$ cat config.mk
export PLATFORM = ihp-sg13g2
export DESIGN_NAME = reaction_ctrl
export DESIGN_NICKNAME = d
export VERILOG_FILES = /design/src/rtl/reaction_ctrl.sv
export SDC_FILE = /design/constraint.sdc
export NUM_CORES = 1
export LEC_CHECK = 0
export BUFFER_PORTS_ARGS = -buffer_cell sg13g2_buf_2
export CAP_MARGIN = 20
export CORE_ASPECT_RATIO = 1.2
export CORE_MARGIN = 24
export CORE_UTILIZATION = 40
export CTS_CLUSTER_SIZE = 4
export DETAILED_ROUTE_END_ITERATION = 8
export MAX_ROUTING_LAYER = Metal4
export PLACE_DENSITY = 0.56
export SETUP_SLACK_MARGIN = 0.05
export SYNTH_ARGS = -nofsm -noshare
export SYNTH_HDL_FRONTEND = slang
export SYNTH_SLANG_ARGS = --single-unit
$ cat constraint.sdc
create_clock -name clk -period 1.65 [get_ports clk]
set_input_delay 0 -clock clk [delete_from_list [all_inputs] [get_ports clk]]
set_output_delay 0 -clock clk [all_outputs]
set_load 0.005 [all_outputs]
$ cat src/rtl/reaction_ctrl.sv
// Reaction-time game sequencer: arms on start and waits a pseudo-random delay.
// It then times the player's reaction in 3-digit BCD ms and reports the score.
module reaction_ctrl #(
    parameter int CLK_PER_MS   = 50000,
    parameter int MIN_DELAY_MS = 1000,
    parameter int TIMEOUT_MS   = 999
) (
    input  logic        clk,
    input  logic        rst_n,
    input  logic        start_btn,
    input  logic        react_btn,
    output logic        led_go,
    output logic        led_foul,
    output logic        busy,
    output logic        timeout,
    output logic [3:0]  dig0,
    output logic [3:0]  dig1,
    output logic [3:0]  dig2,
    output logic [11:0] score,
    output logic        score_valid
);

    localparam int PW = (CLK_PER_MS > 2) ? $clog2(CLK_PER_MS) : 1;
    localparam int DW = $clog2(MIN_DELAY_MS + 1024);
    localparam logic [11:0] TO_M1_BCD = {4'((TIMEOUT_MS - 1) / 100),
                                         4'(((TIMEOUT_MS - 1) / 10) % 10),
                                         4'((TIMEOUT_MS - 1) % 10)};
    localparam logic [11:0] NO_SCORE  = 12'hFFF;

    typedef enum logic [2:0] {S_IDLE, S_WAIT, S_GO, S_DONE, S_FOUL} state_t;

    state_t          state_q, state_d;
    logic [15:0]     lfsr_q, lfsr_d;
    logic [PW-1:0]   presc_q, presc_d;
    logic [DW-1:0]   delay_q, delay_d;
    logic [11:0]     digs_q, digs_d;
    logic [11:0]     score_q, score_d;
    logic            timeout_q, timeout_d;
    logic            score_valid_q, score_valid_d;

    logic            start_meta_q, start_sync_q, start_dly_q;
    logic            react_meta_q, react_sync_q, react_dly_q;
    logic            start_edge, react_edge, ms_tick, arm;

    function automatic logic [11:0] bcd_inc(input logic [11:0] v);
        logic [11:0] r;
        r = v;
        if (v[3:0] != 4'd9) begin
            r[3:0] = v[3:0] + 4'd1;
        end else begin
            r[3:0] = 4'd0;
            if (v[7:4] != 4'd9) begin
                r[7:4] = v[7:4] + 4'd1;
            end else begin
                r[7:4]  = 4'd0;
                r[11:8] = (v[11:8] == 4'd9) ? 4'd0 : v[11:8] + 4'd1;
            end
        end
        return r;
    endfunction

    function automatic logic [11:0] bcd_to_bin(input logic [11:0] v);
        return 12'(v[11:8]) * 12'd100 + 12'(v[7:4]) * 12'd10 + 12'(v[3:0]);
    endfunction

    // Both buttons are asynchronous: two-flop synchronizer plus a rising-edge delay flop
    always_ff @(posedge clk or negedge rst_n) begin
        if (!rst_n) begin
            start_meta_q <= 1'b0;
            start_sync_q <= 1'b0;
            start_dly_q  <= 1'b0;
            react_meta_q <= 1'b0;
            react_sync_q <= 1'b0;
            react_dly_q  <= 1'b0;
        end else begin
            start_meta_q <= start_btn;
            start_sync_q <= start_meta_q;
            start_dly_q  <= start_sync_q;
            react_meta_q <= react_btn;
            react_sync_q <= react_meta_q;
            react_dly_q  <= react_sync_q;
        end
    end

    assign start_edge = start_sync_q & ~start_dly_q;
    assign react_edge = react_sync_q & ~react_dly_q;
    assign ms_tick    = (presc_q == PW'(CLK_PER_MS - 1));
    assign arm        = start_edge && (state_q inside {S_IDLE, S_DONE, S_FOUL});

    always_comb begin
        state_d       = state_q;
        delay_d       = delay_q;
        digs_d        = digs_q;
        score_d       = score_q;
        timeout_d     = timeout_q;
        score_valid_d = 1'b0;
        lfsr_d        = {lfsr_q[14:0], lfsr_q[15] ^ lfsr_q[13] ^ lfsr_q[12] ^ lfsr_q[10]};

        case (state_q)
            S_IDLE, S_DONE, S_FOUL: begin
                if (arm) begin
                    state_d   = S_WAIT;
                    delay_d   = DW'(MIN_DELAY_MS) + DW'(lfsr_q[9:0]);
                    score_d   = NO_SCORE;
                    timeout_d = 1'b0;
                end
            end
            S_WAIT: begin
                // A react during the wait is a false start even on the final tick
                if (react_edge) begin
                    state_d = S_FOUL;
                    digs_d  = 12'h000;
                    score_d = NO_SCORE;
                end else if (ms_tick) begin
                    if (delay_q <= DW'(1)) begin
                        state_d = S_GO;
                        digs_d  = 12'h000;
                    end else begin
                        delay_d = delay_q - DW'(1);
                    end
                end
            end
            S_GO: begin
                if (react_edge) begin
                    state_d       = S_DONE;
                    score_d       = bcd_to_bin(digs_q);
                    score_valid_d = 1'b1;
                end else if (ms_tick) begin
                    digs_d = bcd_inc(digs_q);
                    if (digs_q == TO_M1_BCD) begin
                        state_d       = S_DONE;
                        timeout_d     = 1'b1;
                        score_d       = bcd_to_bin(bcd_inc(digs_q));
                        score_valid_d = 1'b1;
                    end
                end
            end
            default: state_d = S_IDLE;
        endcase

        // Restarting the prescaler on each transition gives every state a full first ms
        if (state_d != state_q || ms_tick) begin
            presc_d = '0;
        end else begin
            presc_d = presc_q + PW'(1);
        end
    end

    always_ff @(posedge clk or negedge rst_n) begin
        if (!rst_n) begin
            state_q       <= S_IDLE;
            lfsr_q        <= 16'hACE1;
            presc_q       <= '0;
            delay_q       <= '0;
            digs_q        <= 12'h000;
            score_q       <= NO_SCORE;
            timeout_q     <= 1'b0;
            score_valid_q <= 1'b0;
        end else begin
            state_q       <= state_d;
            lfsr_q        <= lfsr_d;
            presc_q       <= presc_d;
            delay_q       <= delay_d;
            digs_q        <= digs_d;
            score_q       <= score_d;
            timeout_q     <= timeout_d;
            score_valid_q <= score_valid_d;
        end
    end

    assign led_go      = (state_q == S_GO);
    assign led_foul    = (state_q == S_FOUL);
    assign busy        = (state_q == S_WAIT) || (state_q == S_GO);
    assign timeout     = timeout_q;
    assign dig0        = digs_q[3:0];
    assign dig1        = digs_q[7:4];
    assign dig2        = digs_q[11:8];
    assign score       = score_q;
    assign score_valid = score_valid_q;

endmodule

# ---- Word level (Yosys, flattened, before mapping)
# Cells that the tools add are included.
dict set report word_totals {
  output_inout_bits 29
  wordCells 120
  input_bits 4
  register_bits 78
}
dict set report op_classes {
  n_bitwise 7
  n_eq_ne 22
  mux 48
  addsub 10
  n_mul 4
  n_reduce_logical 14
  magnitude_cmp 1
}
# op n
set ops {}
lappend ops {{$mux W12} 10}
lappend ops {{$mux W11} 4}
lappend ops {{$mux W8} 5}
lappend ops {{$pmux W12 S3} 1}
lappend ops {{$mux W4} 8}
lappend ops {{$add A11 B8 Y12} 2}
lappend ops {{$add A12 B4 Y12} 2}
lappend ops {{$pmux W12 S2} 1}
lappend ops {{$pmux W11 S2} 1}
lappend ops {{$mux W3} 7}
lappend ops {{$reduce_and A5 Y1} 4}
lappend ops {{$mul A4 B5 Y9 const B} 2}
lappend ops {{$add A16 B1 Y16 const B} 1}
lappend ops {{$eq A16 B16 Y1 const B} 1}
lappend ops {{$mux W16} 1}
lappend ops {{$mul A4 B3 Y7 const B} 2}
lappend ops {{$add A4 B1 Y4 const B} 3}
lappend ops {{$eq A12 B12 Y1 const B} 1}
lappend ops {{$ne A2 B2 Y1 const B} 6}
lappend ops {{$add A10 B10 Y11 const A} 1}
lappend ops {{$le A11 B1 Y1 const B} 1}
lappend ops {{$sub A11 B1 Y11 const B} 1}
lappend ops {{$pmux W3 S3} 1}
lappend ops {{$mux W1} 8}
lappend ops {{other kinds (19)} 32}

# ---- Longest topological paths before layout
# Gate-level depths: netlist (run 1).
dict set report logic_depth {
  word_depth 15
  mapped_depth 13
}

# ---- Worst setup path before layout (run 1)
# No wires, ideal clock.
dict set report synth_timing {
  path_kind {flip-flop to flip-flop}
  from {reg digs_q[7]}
  to {reg score_q[8] (netlist: score[8])}
  synth_period_minus_slack_ps 1797
  slack_ps -147
  arrival_time_ps 1658
  path_stages_with_launch 13
  setup_time_ps 138
  path_cell_list {dfrbpq_1 > buf_16 > xor2_1 > xnor2_1 > xnor2_1 > o21ai_1 > a22oi_1 > a21oi_2 > o21ai_1 > buf_8 > mux2_2 > and4_1 > a221oi_1}
}
dict set report synth_between {
  elab_chain_cells 14
  elab_cells_between_ends 23
  classes_between {add/sub: 5; mul: 3; eq/ne: 3; mux: 11; reduce/logical: 1}
}
# element line_no
set synth_lines {}
lappend synth_lines {{start: declaration} 36} ;# logic [11:0] digs_q, digs_d;
lappend synth_lines {{start signal: assignment} 164} ;# digs_q <= digs_d;
lappend synth_lines {{$add A4 B1 Y4 / $ne A4 B4 Y1 (equally long branches)} {53, 52}}
lappend synth_lines {{$mux W4} 52} ;# if (v[7:4] != 4'd9) begin
lappend synth_lines {{$mux W8} -}
lappend synth_lines {{$mux W8} 130} ;# if (digs_q == TO_M1_BCD) begin
lappend synth_lines {{$mux W8} 128} ;# end else if (ms_tick) begin
lappend synth_lines {{$mux W8} 124} ;# if (react_edge) begin
lappend synth_lines {{$mux W8} 99} ;# case (state_q)
lappend synth_lines {{$mul A4 B3 Y7 / $mul A4 B5 Y9 (equally long branches)} 63} ;# return 12'(v[11:8]) * 12'd100 + 12'(v[7:4]) * 12'd10 + 12'(v[3:0]);
lappend synth_lines {{$add A11 B8 Y12} 63}
lappend synth_lines {{$add A12 B4 Y12} 63}
lappend synth_lines {{$mux W12} 130}
lappend synth_lines {{$mux W12} 128}
lappend synth_lines {{$mux W12} 124}
lappend synth_lines {{$pmux W12 S3} 99}
lappend synth_lines {{end signal: assignment} 165} ;# score_q <= score_d;
lappend synth_lines {{end: declaration} 37} ;# logic [11:0] score_q, score_d;
# Several ways; a longest one is shown, not always the timed one. The select of a mux whose other input is x is not followed.
# A chain may end at the register's enable or synchronous reset.

# ---- Worst setup path after layout (run 1)
dict set report layout_timing {
  from {reg digs_q[5]}
  to {reg score_q[9] (netlist: score[9])}
}
# Same word-level chain as after synthesis.

==> metrics.yaml, run 1 <==
mostFrequentLayoutCells: "buf_1 (100), dfrbpq_1 (73), o21ai_1 (72), nor2_1 (57), nand2_1 (53)"
synth_compound_area_share_pct: 14.2
violations: "max-fanout violations, negative setup slack"
cp_max_fo: 8
pwr-share-comb_pct: 10.4
clk_path_buf_depth: 2
slew_headroom_pct: 88.3
clock_latency_ns: 0.30
wl_metal4_um: 135
syn_avg_cell_area_sq_um: 15.2
grt_pass1_vias: 4032
crit_type: "reg2reg"
fin_tns_setup_ns: -0.225
rsz0062_at_grt: "true"
final-hold-violation-count: 0
drt-total-wl_um: 15300
drive_gt1_share_pct: 13.4
clk_transition_reported_paths_ns: 0.03
p_leak_uw: 0.667
worst_ep_arrival_time_ns: 1.93
synth.net_count: 543
post-place-cells: 632
first_pass_iters: 4
syn_inst: 539
finalSetupViolCount: 3
p_switching_uw: 1040
synth-seq-cells: 78
layout.cells.non_filler: 673
cap_violations: 0
via_per_inst: 5.79
die_h_um: 205
setup.worst_path.end_class: "register"
num_antenna_cells: 0
grt_pass1_wl_um: 24700
outcome: "complete, but fails checks"
sw_frac_of_total_pct: 18.8
cp.required_ns: 1.83
cts-root-buf: "buf_8"
fmaxAchievable_mhz: 573
drv_fanout: 1
wl_metal3_um: 6160
period_minus_slack_ns: 1.74
core_sq_um: 19700
ys_seq_area_share_pct: 46.7
cts.sinks: 78
holdPathStages: 2
synth_cell_type_count: 35
drc: 0
worst_slew_pin_slew_ns: 0.294
design_area_sq_um: 9930
slew_violations: 0
max-vdd-ir-drop_v: 0.0299
grt_overflow: 0
track_usage_pct: 8.04
fin_ws_ns: -0.0939
wl_per_cell_um: 22.7
final_common_cell: "buf_1"
ys_warn_count: 1
yosys.area_share.xor_xnor_pct: 8.34
worst_setup_path_start_kind: "register"
wl_metal2_um: 9000
placed_area_sq_um: 8910
ant_nets: 0
synthMuxAreaShare_pct: 1.38
reg2reg_depth: 11
fill_cells: 1150
hold_class: "in2reg"
drt_iter0_drc: 157
routabilityCongestion: 0.574
finalCritPeriodShare_pct: 106
holdWs_ns: 0.189
cts_made_buffers: 17
syn_area_sq_um: 8180
die_area_sq_um: 36500
grt_max_degree: 17
hpwl_um: 11900
antenna_found_initial: 0
fin_nets: 677
p_seq_share_pct: 52.1
finClkSkew_ns: 0.0128
htreeDepth: 4
internal_power_uw: 4470
rows: 40
tap_cells: 0
io-pin-count: 33
synth_comb_area_leader: "simple AND/OR/NAND/NOR gates"
numPortBuffers: 32
pwr-share-clk_pct: 37.5
die_w_um: 179
p_per_area_nw_per_um2: 555
start_util_pct: 41.6
synthToLayoutAreaGrowth_pct: 21.4
synthSimpleGateAreaFrac_pct: 22.0
num_vias: 3895
cts_tree: "built"
## power by group through the flow
| stage | combinational, uW | clock, uW | sequential (uW) |
|---|---|---|---|
| CTS | 554 | 2110 | 2870 |
| global placement | 536 | 0 | 2890 |
| floorplan | 360 | 0 | 2860 |
| global route | 650 | 2170 | 2890 |
| detailed placement | 544 | 0 | 2890 |
| finish | 572 | 2070 | 2870 |
## final cells by class
class | count | area, sq um | share of cell area [%]
Clock buffer | 17 | 749 | 7.54
Multi-Input combinational cell | 386 | 3820 | 38.5
Sequential cell | 78 | 3830 | 38.6
Inverter | 38 | 210 | 2.12
Clock inverter | 2 | 10.9 | 0.110
Timing Repair Buffer | 152 | 1310 | 13.2
## sequential cells by signal, indices dropped and copies added (netlist names)
signal and count:
delay_q 11, digs_q 12, lfsr_q 16, presc_q 16, react_dly_q 1, react_meta_q 1, react_sync_q 1, score 12
score_valid 1, start_dly_q 1, start_meta_q 1, start_sync_q 1, state_q 3, timeout 1
## path summary, 6_finish.rpt
path / to / startpoint / slack [ns]
worst max-delay path: score[9]$_DFFE_PN1P_ / digs_q[5]$_DFFE_PN0P_ / -0.09
worst min register to register: react_sync_q$_DFF_PN0_ / react_meta_q$_DFF_PN0_ / 0.20
min in group asynchronous: lfsr_q[7]$_DFF_PN1_ / rst_n / 0.33
max in group asynchronous: score[7]$_DFFE_PN1P_ / rst_n / 0.81
worst max register to register: score[9]$_DFFE_PN1P_ / digs_q[5]$_DFFE_PN0P_ / -0.09
worst min-delay path: react_meta_q$_DFF_PN0_ / react_btn / 0.19
## cell families after synthesis
group                     count (synthesis)
and+or+nand+nor                         213
AOI/OAI and AO/OA                       120
DFF                                      78
buffers and inverters                    75
xor gates and xnor gates                 47
muxes                                     6
## repair_timing
action                                  4_1_cts  5_1_grt
resized for setup                             4       13
hold buffers                                  3        0
endpoints found under the setup margin       25       37
hold endpoints to repair                      4        0
gates cloned                                  0        0
pin swaps                                    12       13
setup buffers                                 9       11
## through the flow
step           total power (uW)  utilization [%]  setup slack [ns]
2_1_floorplan              3220                -            -0.120
3_3_place_gp               3430             45.3           -0.0981
3_5_place_dp               3440             45.3            -0.133
4_1_cts                    5540             49.9           -0.0658
5_1_grt                    5710             50.5            -0.162
6_report                   5510             50.5           -0.0939
## layer usage
layer | GRT usage [%] | share of wire (%) | up-vias
Metal1 | - | - | 2124
Metal4 | 0 | 0.88 | 0
Metal5 | - | 0 | -
Metal2 | 15.2 | 59 | 1737
Metal3 | 8.71 | 40 | 34
## Yosys cell counts
| master | number | area, sq um |
|---|---|---|
| buf_1 | 18 | 131 |
| buf_2 | 12 | 109 |
| buf_8 | 2 | 47.2 |
| buf_16 | 1 | 45.4 |
| or4_2 | 1 | 16.3 |
| or2_1 | 5 | 45.4 |
| nor4_1 | 6 | 65.3 |
| nand3_1 | 19 | 172 |
| o21ai_1 | 72 | 653 |
| or3_1 | 1 | 12.7 |
| nor2_1 | 59 | 428 |
| inv_2 | 1 | 7.26 |
| and4_1 | 2 | 29.0 |
| mux2_1 | 4 | 72.6 |
| inv_1 | 37 | 201 |
| nand2b_2 | 1 | 14.5 |
| xnor2_1 | 31 | 450 |
| dfrbpq_1 | 78 | 3820 |
| nand4_1 | 4 | 43.5 |
| xor2_1 | 16 | 232 |
| a22oi_1 | 12 | 130 |
| buf_4 | 4 | 58.1 |
| or4_1 | 1 | 14.5 |
| and2_1 | 14 | 127 |
| and3_1 | 5 | 63.5 |
| nor2b_1 | 14 | 127 |
| a221oi_1 | 3 | 43.5 |
| mux2_2 | 2 | 39.9 |
| nand2b_1 | 11 | 99.8 |
| nand2_1 | 54 | 392 |
| a21oi_1 | 23 | 209 |
| a21oi_2 | 1 | 14.5 |
| a21o_1 | 9 | 114 |
| nor3_1 | 15 | 136 |
| nand3b_1 | 1 | 12.7 |
## worst max-delay path: stages, from the launching register on
cell      delay [ns]
dfrbpq_2        0.19
xor2_1          0.13
xnor2_1         0.14
xnor2_1         0.15
o21ai_1         0.09
a22oi_1         0.17
a21oi_2         0.10
o21ai_1         0.17
buf_8           0.13
nand3_1         0.07
a221oi_1        0.16
a21o_1          0.13
Note: power is estimated with default switching activity, not from simulation.
==> run 2: changes to the inputs <==
Settings changed: CAP_MARGIN 20 to not set, REMOVE_ABC_BUFFERS set to 1.
==> metrics.yaml, run 2 (synthesis results as in run 1) <==
grt_max_degree: 17  # unchanged
cp_slowest_cell: "or4_2"
biggestRegsByFlops: "lfsr_q (16), presc_q (16)"
wl_metal3_um: 6240  # +1.4%
drt_iter0_drc: 287  # +83%
cp.required_ns: 1.80  # -0.03 ns
drv_fanout: 1  # unchanged
die_h_um: 205  # unchanged
hpwl_um: 11500  # -3.0%
top_usage_layer: "Metal2"
finalPower_uw: 5600  # +1.6%
numPortBuffers: 32  # unchanged
r2r_slack_ns: -0.15  # -0.06 ns
metal3_usage_pct: 8.60  # -0.12 points
fin_ws_ns: -0.152  # -0.0582 ns
rsz0062_at_grt: "true"
grt_overflow: 0  # unchanged
slew_violations: 0  # unchanged
grtUsagemetal4_pct: 0  # unchanged
critical-path-top-delay-family: "compound AO/OA/AOI/OAI gates"
holdPathStages: 2  # unchanged
ant_nets: 0  # unchanged
num_antenna_cells: 0  # unchanged
clock_latency_ns: 0.30  # about the same
cpMostUsedCell: "o21ai_1"
worst_setup_path_start_kind: "register"
grt_pass1_vias: 4068  # +0.89%
tap_cells: 0  # unchanged
outcome: "complete, but fails checks"
fmaxAchievable_mhz: 555  # -3.2%
mostFrequentLayoutCells: "buf_1 (110), o21ai_1 (72), dfrbpq_1 (70), nand2_1 (53), buf_2 (46)"
track_usage_pct: 8.21  # +0.18 points
p_leak_uw: 0.654  # -1.9%
reg2reg_to: "score[8]$_DFFE_PN1P_"
synthToLayoutAreaGrowth_pct: 24.6
grt_pass1_wl_um: 25100  # +1.5%
io-pin-count: 33  # unchanged
max-vdd-ir-drop_v: 0.0208  # -30%
hold_class: "in2reg"
path_cells: "xor2_1 -> xnor2_1 -> xnor2_1 -> o21ai_1 -> a22oi_1 -> buf_1 -> o21ai_1 -> o21ai_1 -> buf_1 -> or4_2 -> nand4_1 -> a221oi_1"
cts_made_buffers: 17  # unchanged
drt-total-wl_um: 15600  # +1.8%
worst_slew_pin_slew_ns: 0.283  # -0.0109 ns
timing.critical_path.buf_inv: 2  # +1
r2r-start: "digs_q[5]$_DFFE_PN0P_"
core_sq_um: 19700  # unchanged
final_common_cell: "buf_1"
finalSetupViolCount: 4  # +1
antenna_found_initial: 0  # unchanged
cts_tree: "built"
reg2reg_depth: 12  # +1
cp_max_fo: 3  # -5
rows: 40  # unchanged
htreeDepth: 4  # unchanged
die_w_um: 179  # unchanged
crit_path_max_incr_delay_ns: 0.24  # +0.05 ns
finClkSkew_ns: 0.00899  # -0.00381 ns
die_area_sq_um: 36500  # unchanged
clk_path_buf_depth: 2  # unchanged
num_vias: 4068  # +4.4%
post-place-cells: 640  # +1.3%
cts.sinks: 78  # unchanged
start_util_pct: 41.6  # unchanged
crit_type: "reg2reg"
drive_gt1_share_pct: 16.2  # +2.8 points
min_from: "react_btn"
drc: 0  # unchanged
slew_headroom_pct: 88.7  # +0.43 points
routabilityCongestion: 0.571  # -0.50%
wl_metal2_um: 8910  # -1.0%
wl_metal4_um: 423  # +210%
p_per_area_nw_per_um2: 550  # -1.0%
worstHoldEndpoint: "react_meta_q$_DFF_PN0_"
fin_nets: 695  # +2.7%
first_pass_iters: 4  # unchanged
period_minus_slack_ns: 1.80  # +0.0582 ns
setup.worst_path.end_class: "register"
finalCritPeriodShare_pct: 109  # +3.5 points
clk_transition_reported_paths_ns: 0.03  # about the same
wl_per_cell_um: 22.5  # -0.83%
violations: "max-fanout violations, negative setup slack"
via_per_inst: 5.89  # +1.7%
cts-root-buf: "buf_8"
final-hold-violation-count: 0  # unchanged
worst_ep_arrival_time_ns: 1.95  # +0.02 ns
use_metal2_pct: 15.9  # +0.72 points
layout.cells.non_filler: 691  # +2.7%
cap_violations: 0  # unchanged
run 2: cell count changes in the layout (fill, tap and decap cells not counted), sizes merged:
| cell | before | now |
|---|---|---|
| buf | 166 | 184 |
run 2: stage by stage:
step	hold WS (ns)	cell area (sq um)	setup slack [ns]	TNS (ns)	util, %
after floorplan	0.0322	7790	-0.409	-6.38	-
final	0.166	10200	-0.152	-0.483	51.8
after CTS	0.140	9920	-0.101	-0.512	50.4
after global placement	0.0918	8900	-0.0901	-0.753	45.2
after detailed placement	0.0934	8900	-0.140	-0.871	45.2
after global routing	0.115	10200	-0.318	-1.29	51.8
run 2: area by class of cell:
type / instances / area, sq um
clock inverters: 2 / 10.9
multi-input cells: 386 / 3860
flip-flops and latches: 78 / 3840
repair buffers: 170 / 1520
fillers: 1143 / 9480
inverters: 38 / 210
clock buffers: 17 / 749
run 2: power breakdown:
part,total (uW),switching (uW),internal (uW)
clock,2080,622,1450
sequential,2880,99.2,2780
combinational,648,346,302
total,5600,1070,4530
run 2: timing repair:
item,CTS,global route
hold buffers,3,0
hold endpoints to repair,4,0
pin swaps,8,32
gates resized for setup,11,42
endpoints found under the setup margin,25,36
setup buffers,21,15
run 2: worst max-delay path by stage:
stage / from / endpoint / slack, ns / depth (start not counted)
after floorplan: digs_q[5]$_DFFE_PN0P_ / score[8]$_DFFE_PN1P_ / -0.41 / 10
after global placement: digs_q[7]$_DFFE_PN0P_ / score[8]$_DFFE_PN1P_ / -0.09 / 11
after detailed placement: digs_q[7]$_DFFE_PN0P_ / score[8]$_DFFE_PN1P_ / -0.14 / 11
after CTS: digs_q[5]$_DFFE_PN0P_ / score[9]$_DFFE_PN1P_ / -0.10 / 11
after global routing: digs_q[5]$_DFFE_PN0P_ / score[9]$_DFFE_PN1P_ / -0.32 / 12
final: digs_q[5]$_DFFE_PN0P_ / score[8]$_DFFE_PN1P_ / -0.15 / 12
run 2: worst register-to-register path, delay by kind of cell, from the launching register on:
| kind | cells | stage delay (ns) |
|---|---|---|
| flip-flops | 1 | 0.20 |
| XOR/XNOR | 3 | 0.42 |
| buffers and inverters | 2 | 0.21 |
| AND/OR/NAND/NOR | 2 | 0.29 |
| AO/OA/AOI/OAI | 5 | 0.55 |
run 2: layer usage:
metal,vias up,share of wire [%]
Metal1,2157,-
Metal2,1821,57
Metal3,90,40
Metal4,0,2.7
Metal5,-,0
==> run 3: changes to the inputs <==
Settings changed: ABC_AREA set to 1, CORE_UTILIZATION 40 to 55, PLACE_DENSITY 0.56 to 0.74.
==> metrics.yaml, run 3 <==
start_util_pct: 56.8  # +15 points
die_w_um: 162  # -9.5%
p_per_area_nw_per_um2: 427  # -22%
finalSetupViolCount: 24  # +20
cts.sinks: 78  # unchanged
ys_seq_area_share_pct: 44.9  # -1.8 points
cap_violations: 0  # unchanged
grt_pass1_vias: 4962  # +22%
drv_fanout: 1  # unchanged
yosys-top-cells-count: "nand2_1 (104), inv_1 (94), dfrbpq_1 (78), nor2_1 (70), o21ai_1 (57)"
outcome: "complete, but fails checks"
slew_violations: 0  # unchanged
cts-root-buf: "buf_4"
drive_gt1_share_pct: 21.6  # +5.4 points
cts_made_buffers: 17  # unchanged
fmaxAchievable_mhz: 456  # -18%
rows: 35  # -13%
synthToLayoutAreaGrowth_pct: 34.2
htreeDepth: 4  # unchanged
fin_ws_ns: -0.541  # -0.389 ns
cp.required_ns: 1.86  # +0.06 ns
regArea_sq_um: 3830  # -0.19%
tap_cells: 0  # unchanged
synthMostInstantiatedCell: "nand2_1"
synth-seq-cells: 78  # unchanged
cts_tree: "built"
clock_latency_ns: 0.34  # +0.04 ns
drt_iter0_drc: 384  # +34%
worst_ep_arrival_time_ns: 2.40  # +0.45 ns
cp_max_fo: 5  # +2
period_minus_slack_ns: 2.19  # +0.389 ns
max-vdd-ir-drop_v: 0.00732  # -65%
design_area_sq_um: 11400  # +12%
slew_headroom_pct: 90.4  # +1.7 points
fill_cells: 668  # -42%
worst_slew_pin_slew_ns: 0.240  # -0.0429 ns
hpwl_um: 13800  # +20%
worst_setup_path_start_kind: "register"
holdWs_ns: 0.127  # -0.0386 ns
mostFrequentLayoutCells: "buf_1 (220), inv_1 (91), dfrbpq_1 (74), nand2_1 (71), nor2_1 (61)"
fin_tns_setup_ns: -5.59  # -5.11 ns
io-pin-count: 33  # unchanged
fin_nets: 913  # +31%
die_area_sq_um: 29800  # -19%
violations: "max-fanout violations, negative setup slack"
fin_util_pct: 76.2  # +24 points
drc: 0  # unchanged
synth_cell_type_count: 32  # -8.6%
wl_metal4_um: 1970  # +370%
num_vias: 5166  # +27%
synth_top_cell_area_share_pct: 44.9  # -1.8 points
ant_nets: 0  # unchanged
wl_metal2_um: 10200  # +14%
finalCritPeriodShare_pct: 133  # +24 points
antenna_found_initial: 0  # unchanged
yosys_most_used_dff: "dfrbpq_1"
first_pass_iters: 5  # +1
syn_area_sq_um: 8510  # +4.0%
syn_inst: 618  # +15%
wl_metal3_um: 7240  # +16%
grt_pass1_wl_um: 30200  # +20%
finClkSkew_ns: 0.0125  # +0.00349 ns
routabilityCongestion: 0.614  # +7.5%
clk_path_buf_depth: 2  # unchanged
placed_area_sq_um: 10100  # +14%
die_h_um: 184  # -10%
grt_max_degree: 17  # unchanged
setup.worst_path.end_class: "register"
clk_transition_reported_paths_ns: 0.04  # about the same
crit_type: "reg2reg"
final-hold-violation-count: 0  # unchanged
syn_avg_cell_area_sq_um: 13.8  # -9.3%
p_leak_uw: 0.299  # -54%
biggestRegsByFlops: "lfsr_q (16), presc_q (16)"
ys_top_cells_by_area: "dfrbpq_1 (45%), nand2_1 (8.9%), o21ai_1 (6.1%)"
numPortBuffers: 32  # unchanged
multiInputGateArea_sq_um: 4260  # +10%
grt_overflow: 0  # unchanged
track_usage_pct: 12.0  # +3.8 points
via_per_inst: 5.68  # -3.5%
final_common_cell: "buf_1"
hold_class: "in2reg"
core_sq_um: 15000  # -24%
wl_per_cell_um: 21.3  # -5.4%
drt-total-wl_um: 19400  # +25%
num_antenna_cells: 0  # unchanged
yosys.area.top_type: "dfrbpq_1"
ys_warn_count: 1  # unchanged
rsz0062_at_grt: "true"
[run 3: cell types whose count changed after synthesis, sizes merged, moves of 4 or more]
cell	previous run	this run
buf	37	19
nor2	59	76
a21oi	24	35
nor3	15	23
inv	38	98
a22oi	12	4
o21ai	72	57
mux2	6	2
nand2	54	122
and2	14	1
or2	5	1
a21o	9	0
[run 3: path summary, 6_finish.rpt]
check / slack (ns) / cells past startpoint / to / from
max reg2reg: -0.54 / 23 / score[10]$_DFFE_PN1P_ / digs_q[2]$_DFFE_PN0P_
min in group asynchronous: 0.28 / 2 / presc_q[12]$_DFF_PN0_ / rst_n
min: 0.13 / 2 / react_meta_q$_DFF_PN0_ / react_btn
max in group asynchronous: 0.83 / 4 / score[6]$_DFFE_PN1P_ / rst_n
min reg2reg: 0.20 / 0 / start_sync_q$_DFF_PN0_ / start_meta_q$_DFF_PN0_
max: -0.54 / 23 / score[10]$_DFFE_PN1P_ / digs_q[2]$_DFFE_PN0P_
[run 3: worst max-delay path: stages (launching register included)]
cell,delay [ns]
dfrbpq_2,0.21
inv_8,0.03
nand3_1,0.12
buf_1,0.11
nor3_2,0.11
buf_1,0.11
xnor2_1,0.13
nand2_2,0.12
nand2_2,0.07
nand3_1,0.09
buf_2,0.12
o21ai_1,0.05
nand2b_1,0.10
xnor2_1,0.12
xor2_1,0.15
nand2_2,0.07
nand2_2,0.03
nand2_2,0.04
nand2_2,0.05
nand2_2,0.05
nand2_2,0.04
nand2_2,0.05
nand2_2,0.04
a21oi_2,0.04
[run 3: area by class of cell]
class                      count  area share, %
inverter                      98           4.94
sequential                    78           33.5
timing repair buffer         291           20.7
clock buffer                  17           3.43
multi-input combinational    423           37.3
clock inverter                 2         0.0953
[run 3: per-layer routing]
metal   up-vias  global-route usage [%]  share of wire, %
Metal1     2589                       -                 -
Metal3      281                    11.9                37
Metal2     2296                    23.4                52
Metal5        -                       -                 0
Metal4        0                   0.839                10
[run 3: timing repair]
action	CTS	global route
setup buffers	48	22
setup endpoints to repair	35	45
hold buffers	3	0
gates cloned	0	0
hold endpoints to repair	6	0
resized for setup	48	58
pin swaps	14	36
[run 3: cells by family (layout without fill, tap and decap cells)]
kind of cell / Yosys count / count (layout) / synth area share [%]
AOI/OAI and AO/OA: 96 / 96 / 10.4
DFF: 78 / 78 / 44.9
and+or+nand+nor: 278 / 278 / 27.2
muxes: 2 / 2 / 0.427
buffers and inverters: 117 / 408 / 8.98
xor gates and xnor gates: 47 / 47 / 8.02
[run 3: where the power goes]
| group | internal (uW) | switching [uW] |
|---|---|---|
| clock network | 734 | 497 |
| logic | 319 | 463 |
| registers | 2780 | 85.5 |
[run 3: per-stage QoR]
stage | power (uW) | setup WS (ns) | cells
after floorplan | 3260 | -0.451 | 599
after global placement | 3520 | -0.297 | 836
after detailed placement | 3550 | -0.446 | 836
after CTS | 4830 | -0.413 | 903
after global routing | 5080 | -0.677 | 909
final | 4880 | -0.541 | 909
